### src/rtl/pipe_pkg.sv
// Shared types for pipeline stage registers: ID/EX payload layout and the
// occupancy state encoding of a skid-buffered stage.
package pipe_pkg;

  localparam int IDEX_W = 106;

  // ID/EX bundle as carried between decode and execute.
  typedef struct packed {
    logic [31:0] data_1;
    logic [31:0] data_2;
    logic [4:0]  rd;
    logic [3:0]  alu_ctrl;
    logic        alu_src;
    logic [31:0] imm;
  } idex_payload_t;

  // Encoding equals the number of held payloads, so it doubles as occupancy.
  typedef enum logic [1:0] {
    EMPTY = 2'd0,
    ONE   = 2'd1,
    FULL  = 2'd2
  } occ_state_t;

endpackage

### src/rtl/pipe_slot.sv
// One payload register with load and clear; clear wins over load.
module pipe_slot #(
  parameter int DATA_W = 106
) (
  input  logic              clk,
  input  logic              reset,
  input  logic              load,
  input  logic              clear,
  input  logic [DATA_W-1:0] d,
  output logic [DATA_W-1:0] q
);

  // Payload storage: reset and clear zero it, load captures d.
  always_ff @(posedge clk) begin
    if (reset)      q <= '0;
    else if (clear) q <= '0;
    else if (load)  q <= d;
  end

endmodule

### src/rtl/pipe_stage_reg.sv
// Two-entry skid-buffered pipeline stage register with flush and a
// saturating count of payloads killed by flush. in_ready depends only on
// registered state, so there is no combinational path from out_ready.
module pipe_stage_reg
  import pipe_pkg::*;
#(
  parameter int DATA_W      = IDEX_W,
  parameter int ZERO_BUBBLE = 1,
  parameter int CNT_W       = 8
) (
  input  logic              clk,
  input  logic              reset,
  input  logic              in_valid,
  input  logic [DATA_W-1:0] in_data,
  output logic              in_ready,
  output logic              out_valid,
  output logic [DATA_W-1:0] out_data,
  input  logic              out_ready,
  input  logic              flush,
  output logic [1:0]        occupancy,
  output logic [CNT_W-1:0]  drop_cnt
);

  localparam logic [CNT_W-1:0] CNT_MAX = {CNT_W{1'b1}};
  localparam logic             ZB      = (ZERO_BUBBLE != 0);

  occ_state_t        state, state_nxt;
  logic              accept, emit;
  logic              main_load, main_clr, skid_load, skid_clr;
  logic [DATA_W-1:0] main_d, main_q, skid_q;
  logic [1:0]        drop_add;
  logic [CNT_W+1:0]  drop_sum;

  assign in_ready  = (state != FULL);
  assign out_valid = (state != EMPTY);
  assign occupancy = state;
  assign accept    = in_valid & in_ready;
  assign emit      = out_valid & out_ready;
  // Main slot already clears on entry to EMPTY; the mask keeps the bubble
  // guarantee explicit at the port.
  assign out_data  = (ZB && !out_valid) ? '0 : main_q;

  // Occupancy state register.
  always_ff @(posedge clk) begin
    if (reset) state <= EMPTY;
    else       state <= state_nxt;
  end

  // Next state and slot steering from accept/emit/flush.
  always_comb begin
    state_nxt = state;
    main_load = 1'b0;
    main_clr  = 1'b0;
    main_d    = in_data;
    skid_load = 1'b0;
    skid_clr  = 1'b0;
    if (flush) begin
      // Everything held or arriving is killed; an emit this cycle still
      // left the stage and is excluded from the drop count below.
      state_nxt = EMPTY;
      main_clr  = ZB;
      skid_clr  = 1'b1;
    end else begin
      unique case (state)
        EMPTY: begin
          if (accept) begin
            state_nxt = ONE;
            main_load = 1'b1;
          end
        end
        ONE: begin
          if (accept && emit) begin
            main_load = 1'b1;
          end else if (accept) begin
            state_nxt = FULL;
            skid_load = 1'b1;
          end else if (emit) begin
            state_nxt = EMPTY;
            main_clr  = ZB;
          end
        end
        FULL: begin
          // in_ready is low here, so the only move is skid -> main.
          if (emit) begin
            state_nxt = ONE;
            main_load = 1'b1;
            main_d    = skid_q;
            skid_clr  = 1'b1;
          end
        end
        default: state_nxt = EMPTY;
      endcase
    end
  end

  // Payloads lost to a flush: held ones not emitted plus the one accepted.
  assign drop_add = occupancy - {1'b0, emit} + {1'b0, accept};
  assign drop_sum = {2'b00, drop_cnt} + {{CNT_W{1'b0}}, drop_add};

  // Saturating flush-drop counter; reset clears it without counting.
  always_ff @(posedge clk) begin
    if (reset)
      drop_cnt <= '0;
    else if (flush)
      drop_cnt <= (drop_sum[CNT_W+1:CNT_W] != 2'b00) ? CNT_MAX : drop_sum[CNT_W-1:0];
  end

  pipe_slot #(.DATA_W(DATA_W)) u_main (
    .clk   (clk),
    .reset (reset),
    .load  (main_load),
    .clear (main_clr),
    .d     (main_d),
    .q     (main_q)
  );

  pipe_slot #(.DATA_W(DATA_W)) u_skid (
    .clk   (clk),
    .reset (reset),
    .load  (skid_load),
    .clear (skid_clr),
    .d     (in_data),
    .q     (skid_q)
  );

endmodule

### config.mk
export PLATFORM = asap7
export DESIGN_NAME = pipe_stage_reg
export DESIGN_NICKNAME = d
export VERILOG_FILES = /design/src/rtl/pipe_pkg.sv /design/src/rtl/pipe_slot.sv /design/src/rtl/pipe_stage_reg.sv
export SDC_FILE = /design/constraint.sdc
export NUM_CORES = 1
export LEC_CHECK = 0
export BUFFER_PORTS_ARGS = -buffer_cell BUFx3_ASAP7_75t_R
export CORE_MARGIN = 2
export CORE_UTILIZATION = 62
export CORNER = WC
export CTS_CLUSTER_DIAMETER = 40
export CTS_CLUSTER_SIZE = 28
export DETAILED_ROUTE_END_ITERATION = 7
export HOLD_SLACK_MARGIN = 10.0
export PLACE_DENSITY = 0.88
export SKIP_LAST_GASP = 1
export SLEW_MARGIN = 10
export SYNTH_ARGS = -nofsm -noshare
export SYNTH_HDL_FRONTEND = slang
export SYNTH_SLANG_ARGS = --single-unit
### constraint.sdc
# times in ps, capacitances in fF
create_clock -name clk -period 865 [get_ports clk]
set_input_delay 129.75 -clock clk [delete_from_list [all_inputs] [get_ports clk]]
set_output_delay 129.75 -clock clk [all_outputs]
set_load 2 [all_outputs]
==> results of run 1 <==
## worst max path at each step
stage                     slack [ps]    startpoint  depth (start not counted)      endpoint
final                            122  occupancy[0]                          4  out_data[26]
after global routing             106  occupancy[0]                          4  out_data[26]
after CTS                        143  occupancy[0]                          4  out_data[80]
after detailed placement         254  occupancy[0]                          9   drop_cnt[1]
after global placement           263  occupancy[0]                          9   drop_cnt[1]
after floorplan                  287     out_ready                         10   drop_cnt[1]
## state kept, by name (all words and copies together), names as in the netlist
register and count:
drop_cnt 8, occupancy 2, u_main.q 106, u_skid.q 106
## per-layer routing
layer  GRT usage (%)  vias to the layer above
M7                 0                        -
M6                 0                        0
M5              3.10                        2
M4              3.68                      150
M3              16.0                      611
M2              18.6                     5270
M1                 -                     4080
## cells by family (layout without fill, tap and decap cells)
group           Yosys count  after routing
simple gates            453            453
buf+inv                 430            381
compound gates          235            235
flops                   222            222
xor+xnor                  2              2
fa+ha+maj                 1              1
## power by group through the flow
| stage | combinational (mW) | clock, mW | sequential [mW] |
|---|---|---|---|
| after floorplan | 0.0339 | 0 | 0.258 |
| after global placement | 0.0393 | 0 | 0.258 |
| after detailed placement | 0.0398 | 0 | 0.258 |
| after CTS | 0.0399 | 0.100 | 0.248 |
| after global routing | 0.0417 | 0.106 | 0.248 |
| final | 0.0397 | 0.0986 | 0.248 |
## worst max-delay path, cell delays in order (launching register included)
cell	delay, ps
DFFHQNx1	148
AND2x2	92
BUFx5	98
NOR2x1	48
BUFx3	42
## Yosys cell counts
| master | count | share of area [%] |
|---|---|---|
| BUFx2 | 106 | 4.6 |
| INVx1 | 117 | 3.1 |
| OR3x1 | 4 | 0.21 |
| AND4x2 | 1 | 0.070 |
| INVx6 | 1 | 0.070 |
| BUFx4f | 7 | 0.49 |
| FAx1 | 1 | 0.12 |
| BUFx3 | 165 | 8.7 |
| NOR2x1 | 111 | 5.8 |
| OR2x2 | 107 | 5.6 |
| BUFx12f | 10 | 1.6 |
| DFFHQNx1 | 222 | 39 |
| INVx2 | 2 | 0.070 |
| NAND2x1 | 218 | 11 |
| OR4x1 | 4 | 0.24 |
| AOI211x1 | 2 | 0.21 |
| BUFx6f | 22 | 1.9 |
| OA21x2 | 6 | 0.37 |
| AND2x2 | 1 | 0.052 |
| AO32x1 | 106 | 7.4 |
| XNOR2x2 | 2 | 0.19 |
| AND3x1 | 3 | 0.16 |
| AND5x1 | 1 | 0.070 |
| AO21x1 | 4 | 0.21 |
| AOI21x1 | 4 | 0.28 |
| OA31x2 | 1 | 0.13 |
| NAND2x2 | 1 | 0.087 |
| OAI21x1 | 4 | 0.28 |
| NAND3x1 | 1 | 0.096 |
| OR5x1 | 1 | 0.070 |
| OA211x2 | 108 | 7.6 |
## layout make-up
type	instances	area share [%]
Tap cell	120	2.12
Inverter	120	3.24
Clock buffer	12	1.10
Sequential cell	222	39.2
Timing Repair Buffer	249	13.3
Multi-Input combinational cell	691	41.0
==> reports/metrics.csv, run 1 <==
metric,value,unit
final cell area excluding filler cells,165,um2
vias in the first global route,9224,
final critical-path share of the clock period,85.9,%
Slew Limit Fails,0,
share of cells above drive strength 1,37.9,%
final WL,3020,um
Inserted Diodes,0,
total core area,264,um2
Setup Viol. Count Final,0,
die area,416,um2
NetSw,87.9,uW
Worst-path clk slew,48,ps
hold path startpoint,flush,
"commonest non-fill, non-tap cell in the layout",BUFx3,
via/cell ratio,7.15,
drt pass-1 iters,4,
clock latency on the worst-skew pair,130,ps
total track usage,8.42,%
root buffer cell,BUFx4,
critical path class,reg -> out,
synthesized instance count,1343,
cell count of the worst reg-to-reg path,9,
Seq. cell area,64.7,um2
PortBufs,228,
post-layout util,62.6,%
initial core utilization,63.1,%
total CTS buffers,11,
GPL Wtd Cong,0.549,
worst slew pin tran,240,ps
Multi-input gate area,67.9,um2
Area after DPL,163,um2
total power,386,uW
fmax,1.35,GHz
internal power,296,uW
Comb power frac,10.3,%
CTS sink cnt,222,
nets,1407,
Post-CTS Setup Inserts,0,
M3 WL,1360,um
R2R Path Start,occupancy[0],
first-pass GRT wire length,4690,um
drt wl/cell,2.14,um
CTS tree,built,
Worst setup SP type,flop,
worst r2r dst,drop_cnt[1],
Detail Route Antenna Nets,0,
Syn Area/Cell,0.124,um2
Leak,2260,nW
Cell variety after synth,31,
compound-cell area share of the yosys netlist,16.4,%
"Arr. time, crit path",613,ps
sw frac,22.8,%
Clock Power Share,25.5,%
Fin. Hold Viols,0,
Hold Path Sink,occupancy[0],
WL M2,1090,um
clk_skew,14.7,ps
sequential share of power,64.2,%
r2r setup slk,245,ps
Site Rows,60,
CP Data Required Time,735,ps
min cycle time layout,743,ps
cts repair resizes,0,
fin cells,1414,
adder-cell share of the synthesized area,0.122,%
unrepaired setup endpoints after global routing,no,
"commonest non-fill, non-tap cells in the layout","234 x BUFx3, 222 x DFFHQNx1, 218 x NAND2x1",
dpl hpwl,2110,um
CP max FO,49,
Yosys reg bits,222,
VDD IR-drop max,0.00179,V
post-layout worst setup margin,122,ps
mapped cell area,167,um2
Final TNS setup,0,ps
relative slew slack,24.9,%
Min Hold Slack,23.5,ps
H-tree depth,1,
hold depth,2,
crit end category,output port,
initial DRC count,303,
Longest Clk Path Bufs,3,
via count,10113,
pre-CTS WS,254,ps
dpl cells,1402,
Syn-to-layout area delta,-0.865,%
Die Width,20.4,um
XOR/XNOR Fraction of Synth Area,0.192,%
"Seq/Total Area, Yosys",38.8,%
number of hold buffers added after cts,0,
Yosys warnings,1,
total grt overflow,0,
worst hold path type,in -> reg,
largest family of logic cells by synthesized area,simple AND/OR/NAND/NOR gates,
MaxCap Viol Count,0,
IO Count,229,
syn nets,1455,
status,completed,
DRC Markers,0,
Cell Pwr Density,2340,nW/um2
largest net degree at the start of global routing,107,
Routed M4 length,375,um
Fill cells,1303,
Simple-Gate Fraction of Synth Area,23.9,%
Die Ht,20.4,um
No activity file was read; power rests on OpenSTA's default activity.
==> inputs of run 2 (changes only) <==
--- a/config.mk
+++ b/config.mk
@@ -5,11 +5,12 @@
 export SDC_FILE = /design/constraint.sdc
 export NUM_CORES = 1
 export LEC_CHECK = 0
+export ABC_AREA = 1
 export BUFFER_PORTS_ARGS = -buffer_cell BUFx3_ASAP7_75t_R
 export CORE_MARGIN = 2
 export CORE_UTILIZATION = 62
 export CORNER = WC
-export CTS_CLUSTER_DIAMETER = 40
+export CTS_CLUSTER_DIAMETER = 10
 export CTS_CLUSTER_SIZE = 28
 export DETAILED_ROUTE_END_ITERATION = 7
 export HOLD_SLACK_MARGIN = 10.0
==> constraint.sdc (replaced) <==
# times in ps, capacitances in fF
create_clock -name clk -period 865 [get_ports clk]
set_input_delay 173 -clock clk [delete_from_list [all_inputs] [get_ports clk]]
set_output_delay 173 -clock clk [all_outputs]
set_load 2 [all_outputs]
==> run 2 against run 1 <==
Against the previous run: count of clock-buffer cells in the layout rose by 2; fmax fell by 8.2%; critical path depth did not move; core utilization rose by 7.1 points; via count rose by 11%; sequential share of layout area fell by 4.2 points; final area rose by 12%; sequential power barely moved; largest power group unchanged.
==> reports/metrics.csv, run 2 <==
metric,value,unit,change
post-synth top area share,38.4,%,-0.38 points
largest net degree at the start of global routing,107,,unchanged
CP Data Required Time,692,ps,-43 ps
cell count of the worst reg-to-reg path,11,,+2
MaxCap Viol Count,0,,unchanged
Die Width,20.5,um,+0.40%
kind of cell adding the most delay to the critical path,buffers and inverters,,
post-layout util,69.7,%,+7.1 points
Slew Limit Fails,0,,unchanged
final WL,3370,um,+11%
Cell variety after synth,29,,-6.5%
critical path class,reg -> out,,
drt wl/cell,2.21,um,+3.5%
Fill cells,1404,,+7.8%
Leak,2770,nW,+23%
H-tree depth,1,,unchanged
Worst-path clk slew,44,ps,-4 ps
number of hold buffers added after cts,0,,unchanged
syn nets,1372,,-5.7%
worst hold path type,in -> reg,,
total CTS buffers,11,,unchanged
crit end category,output port,,
Die Ht,20.5,um,+0.40%
drt pass-1 iters,4,,unchanged
Longest Clk Path Bufs,3,,unchanged
"commonest non-fill, non-tap cell in the layout",BUFx3,,
Crit path largest cell delay,152,ps,+4 ps
Min Hold Slack,56.3,ps,+32.8 ps
CTS sink cnt,222,,unchanged
dpl hpwl,2340,um,+11%
DRC Markers,0,,unchanged
Syn-to-layout area delta,10.0,%,
unrepaired setup endpoints after global routing,no,,
CP Depth,4,,unchanged
CP max stage cell,BUFx5,,
Final TNS setup,0,ps,unchanged
IO Count,229,,unchanged
Syn Area/Cell,0.134,um2,+7.7%
Cell Pwr Density,2210,nW/um2,-5.6%
first-pass GRT wire length,5300,um,+13%
via/cell ratio,7.39,,+3.3%
status,completed,,
Yosys warnings,1,,unchanged
"Arr. time, crit path",636,ps,+23 ps
nets,1514,,+7.6%
initial DRC count,314,,+3.6%
Fin. Hold Viols,0,,unchanged
main flop type after synthesis,DFFHQNx1,,
"most used cell, CP",BUFx5,,
hold depth,2,,unchanged
root buffer cell,BUFx4,,
PortBufs,228,,unchanged
initial core utilization,63.3,%,+0.21 points
most frequent cell after synthesis,DFFHQNx1,,
cts repair resizes,0,,unchanged
Detail Route Antenna Nets,0,,unchanged
cell taking the most area after synthesis,DFFHQNx1,,
Yosys reg bits,222,,unchanged
total core area,266,um2,+0.66%
crit path buf inv count,3,,+1
fmax,1.24,GHz,-8.2%
final critical-path share of the clock period,93.5,%,+7.7 points
min cycle time layout,809,ps,+66.3 ps
total track usage,9.40,%,+0.98 points
"Seq/Total Area, Yosys",38.4,%,-0.38 points
share of cells above drive strength 1,41.3,%,+3.4 points
Async SR Flop Fraction,0,%,unchanged
Site Rows,60,,unchanged
Worst setup SP type,flop,,
die area,419,um2,+0.81%
mapped cell area,168,um2,+1.0%
Top Registers,"u_main.q x106, u_skid.q x106, drop_cnt x8",,
via count,11255,,+11%
Setup Viol. Count Final,0,,unchanged
commonest cells in the netlist,"222 x DFFHQNx1, 214 x AO21x1, 136 x NOR2x1, 112 x AOI21x1, 111 x NAND2x1",,
Area after DPL,182,um2,+11%
Inserted Diodes,0,,unchanged
final cell area excluding filler cells,185,um2,+12%
"commonest non-fill, non-tap cells in the layout","229 x BUFx3, 220 x DFFHQNx1, 214 x AO21x1",,
CTS tree,built,,
critical-path cell list,BUFx5 > BUFx5 > AOI21x1 > BUFx3,,
vias in the first global route,10472,,+14%
Post-CTS Setup Inserts,0,,unchanged
worst slew pin tran,269,ps,+28.9 ps
synthesized instance count,1260,,-6.2%
CP max FO,56,,+14%
relative slew slack,15.9,%,-9.0 points
largest cells by area after synthesis,"DFFHQNx1 38%, AO21x1 11%, AOI21x1 7.8%, OA211x2 7.3%, NOR2x1 7.1%",,
clk_skew,9.74,ps,-4.98 ps
total grt overflow,0,,unchanged
GPL Wtd Cong,0.543,,-1.0%
VDD IR-drop max,0.00221,V,+23%
clock latency on the worst-skew pair,127,ps,-3 ps
-- run 2: cell types whose count changed after synthesis, sizes merged, moves of 3 or more --
cell | before | now
AO21 | 4 | 215
BUF | 310 | 119
AOI21 | 4 | 112
AND2 | 1 | 107
AO32 | 106 | 0
NAND2 | 219 | 113
NOR2 | 111 | 216
OR2 | 107 | 2
INV | 120 | 17
XOR2 | 0 | 6
OR4 | 4 | 0
OA21 | 6 | 9
-- run 2: layout make-up --
cell class	instances	area, um2	share of cell area (%)
multi-input combinational	902	91.2	49.2
inverter	17	0.875	0.472
tap	120	3.50	1.89
sequential	222	64.8	35.0
timing repair buffer	248	23.0	12.4
clock buffer	14	1.92	1.04
-- run 2: kinds of logic (layout without fill, tap and decap cells) --
kind of cell	count (synthesis)	after routing	synth area share [%]
adders and majority gates	1	1	0.121
and+or+nand+nor	449	449	26.3
AOI/OAI and AO/OA	446	446	27.2
DFF	222	222	38.4
xor gates and xnor gates	6	6	0.571
buffers and inverters	136	279	7.44
-- run 2: routing by layer --
metal	up-vias	wire length [um]	global-route usage, %	share of wire, %
M5	2	164	2.41	4.9
M1	4492	-	-	-
M6	0	0	0	0
M3	619	1630	18.7	48
M7	-	0	0	0
M2	5990	1180	21.1	35
M4	152	395	3.68	12
-- run 2: through the flow --
| step | total power [mW] | setup WS, ps | cells |
|---|---|---|---|
| final | 0.409 | 55.9 | 1523 |
| after global routing | 0.418 | 25.5 | 1523 |
| after CTS | 0.409 | 50.2 | 1519 |
| after detailed placement | 0.318 | 181 | 1505 |
| after global placement | 0.317 | 192 | 1505 |
| after floorplan | 0.303 | 238 | 1260 |
-- run 2: worst paths after layout --
kind | from | endpoint | slack (ps)
worst max register to register | occupancy[0] | drop_cnt[5] | 184
worst max-delay path | occupancy[1] | out_data[10] | 56
worst min register to register | drop_cnt[7] | drop_cnt[6] | 83
worst min-delay path | reset | drop_cnt[0] | 56
-- run 2: report_power, final --
part	internal [mW]	total (mW)	switching (mW)
Sequential	0.244	0.249	0.00453
Clock	0.0325	0.100	0.0678
Combinational	0.0275	0.0591	0.0294
==> inputs of run 3 (changes only) <==
--- a/config.mk
+++ b/config.mk
@@ -8,13 +8,14 @@
 export ABC_AREA = 1
 export BUFFER_PORTS_ARGS = -buffer_cell BUFx3_ASAP7_75t_R
 export CORE_MARGIN = 2
-export CORE_UTILIZATION = 62
+export CORE_UTILIZATION = 63
 export CORNER = WC
+export CTS_BUF_LIST = BUFx4_ASAP7_75t_R
 export CTS_CLUSTER_DIAMETER = 10
 export CTS_CLUSTER_SIZE = 28
 export DETAILED_ROUTE_END_ITERATION = 7
 export HOLD_SLACK_MARGIN = 10.0
-export PLACE_DENSITY = 0.88
+export PLACE_DENSITY = 0.89
 export SKIP_LAST_GASP = 1
 export SLEW_MARGIN = 10
 export SYNTH_ARGS = -nofsm -noshare
==> run 3 against run 2 <==
Against the previous run: the run now ends with max-slew violations, negative setup slack unresolved; combinational power rose by 1%; via count rose by 0.75%; global-route usage up 0.18 points; worst setup slack got worse by 62 ps; final cell count decreased by 0.13%; core utilization rose by 1.5 points; clock power shrank 8%; sequential share of layout area increased by 0.20 points; critical path type unchanged; largest cell class unchanged.
==> reports/metrics.csv, run 3 (synthesis gave the netlist of run 2 again) <==
metric,value,unit,change
first-pass GRT wire length,5340,um,+0.81%
Fill cells,1352,,-3.7%
GPL Wtd Cong,0.548,,+0.88%
via/cell ratio,7.45,,+0.88%
final critical-path share of the clock period,101,%,+7.1 points
die area,414,um2,-1.3%
critical-path cell list,BUFx5 > AOI21x1 > BUFx3,,
Post-CTS Setup Inserts,0,,unchanged
Crit path largest cell delay,137,ps,-15 ps
CP max FO,107,,+91%
Longest Clk Path Bufs,3,,unchanged
total track usage,9.58,%,+0.18 points
dpl hpwl,2330,um,-0.21%
PortBufs,228,,unchanged
crit end category,output port,,
VDD IR-drop max,0.00166,V,-25%
CP max stage cell,DFFHQNx3,,
Site Rows,59,,-1.7%
Worst setup SP type,flop,,
Min Hold Slack,36.7,ps,-19.6 ps
Area after DPL,182,um2,about the same
vias in the first global route,10452,,-0.19%
kind of cell adding the most delay to the critical path,buffers and inverters,,
Top Registers,"u_main.q x106, u_skid.q x106, drop_cnt x8",,
GR peak layer,M2,,
via count,11339,,+0.75%
"Arr. time, crit path",698,ps,+62 ps
Setup Viol. Count Final,12,,+12
share of cells above drive strength 1,41.3,%,unchanged
WL M2,1210,um,+3.1%
unrepaired setup endpoints after global routing,no,,
critical path class,reg -> out,,
number of hold buffers added after cts,0,,unchanged
final WL,3400,um,+0.89%
GR Layer Usage M4,3.18,%,-0.49 points
Seq. cell area,64.8,um2,unchanged
clk_skew,11.1,ps,+1.40 ps
DRC Markers,0,,unchanged
M2 Track Usage GR,21.7,%,+0.60 points
Leak,2710,nW,-2.0%
Die Ht,20.4,um,-0.64%
Routed M4 length,371,um,-6.1%
total grt overflow,0,,unchanged
Detail Route Antenna Nets,0,,unchanged
Slew Limit Fails,108,,+108
drt wl/cell,2.23,um,+1.0%
post-layout util,71.1,%,+1.5 points
total core area,259,um2,-2.6%
Die Width,20.4,um,-0.64%
largest net degree at the start of global routing,107,,unchanged
post-layout worst setup margin,-5.86,ps,-61.8 ps
cts repair resizes,0,,unchanged
Inserted Diodes,0,,unchanged
M3 WL,1600,um,-2.1%
initial core utilization,65.0,%,+1.7 points
MaxCap Viol Count,0,,unchanged
nets,1513,,-0.066%
clock latency on the worst-skew pair,138,ps,+11 ps
"commonest non-fill, non-tap cells in the layout","230 x BUFx3, 220 x DFFHQNx1, 214 x AO21x1",,
fin cells,1521,,-0.13%
fmax,1.15,GHz,-7.1%
GRT M3 Usage,18.7,%,about the same
Fin. Hold Viols,0,,unchanged
initial DRC count,311,,-0.96%
status,"complete, but fails checks",,
"commonest non-fill, non-tap cell in the layout",BUFx3,,
relative slew slack,-110,%,-130 points
CTS sink cnt,222,,unchanged
root buffer cell,BUFx4,,
Cell Pwr Density,2180,nW/um2,-1.3%
Worst-path clk slew,76,ps,+32 ps
failing checks,"max-slew violations, negative setup slack",,
worst slew pin tran,671,ps,+402 ps
min cycle time layout,871,ps,+61.8 ps
drt pass-1 iters,4,,unchanged
crit path buf inv count,2,,-1
final cell area excluding filler cells,184,um2,-0.57%
CTS tree,built,,
dpl cells,1505,,unchanged
H-tree depth,1,,unchanged
Syn-to-layout area delta,9.38,%,
Final TNS setup,-24.8,ps,-24.8 ps
IO Count,229,,unchanged
total CTS buffers,11,,unchanged
CP Data Required Time,692,ps,about the same
Multi-input gate area,91.2,um2,unchanged
worst hold path type,in -> reg,,
run 3: changes by cell type in the layout (fill, tap and decap cells not counted):
cell	previous run	this run
BUFx2	7	5
BUFx6f	3	4
BUFx3	229	230
BUFx4	3	15
BUFx12	1	0
BUFx8	8	0
BUFx24	2	0
BUFx10	1	0
BUFx16f	0	2
BUFx5	8	6
run 3: per-stage QoR:
| stage | power (mW) | setup slack (ps) |
|---|---|---|
| floorplan | 0.303 | 238 |
| global placement | 0.317 | 186 |
| detailed placement | 0.318 | 178 |
| CTS | 0.401 | 12.2 |
| global route | 0.411 | 3.64 |
| finish | 0.401 | -5.86 |
run 3: metal layers:
layer / share of wire [%] / vias to the layer above
M1: - / 4491
M2: 36 / 6021
M3: 47 / 676
M4: 11 / 149
M5: 6.4 / 2
M6: 0 / 0
M7: 0 / -
run 3: worst register-to-register path, stage by stage (launching register included):
cell      delay (ps)
DFFHQNx3         198
NAND2x2           60
NAND2x1           32
NOR2x1            31
NOR3x1            34
OR3x1             56
FAx1              46
NAND2x1           35
OR2x2             46
OR3x1             50
XOR2x2            52
OA21x2            30
run 3: cell type report:
type | instances | area share [%]
multi-input combinational | 902 | 49.5
clock buffer | 15 | 0.831
inverter | 17 | 0.475
tap | 118 | 1.87
timing repair buffer | 247 | 12.2
sequential | 222 | 35.2
run 3: report_power, final:
part           leakage, nW  total (mW)  switching, mW  internal [mW]
sequential             569       0.249        0.00418          0.245
clock                 24.8      0.0918         0.0670         0.0248
combinational         2120      0.0597         0.0298         0.0277
run 3: path summary, 6_finish.rpt:
kind                            depth (start not counted)  slack [ps]            to         start
worst min register to register                          1          85   drop_cnt[6]   drop_cnt[7]
worst max register to register                         11         176   drop_cnt[5]  occupancy[1]
worst max-delay path                                    3          -6  out_data[17]  occupancy[0]
worst min-delay path                                    2          37   drop_cnt[0]         reset
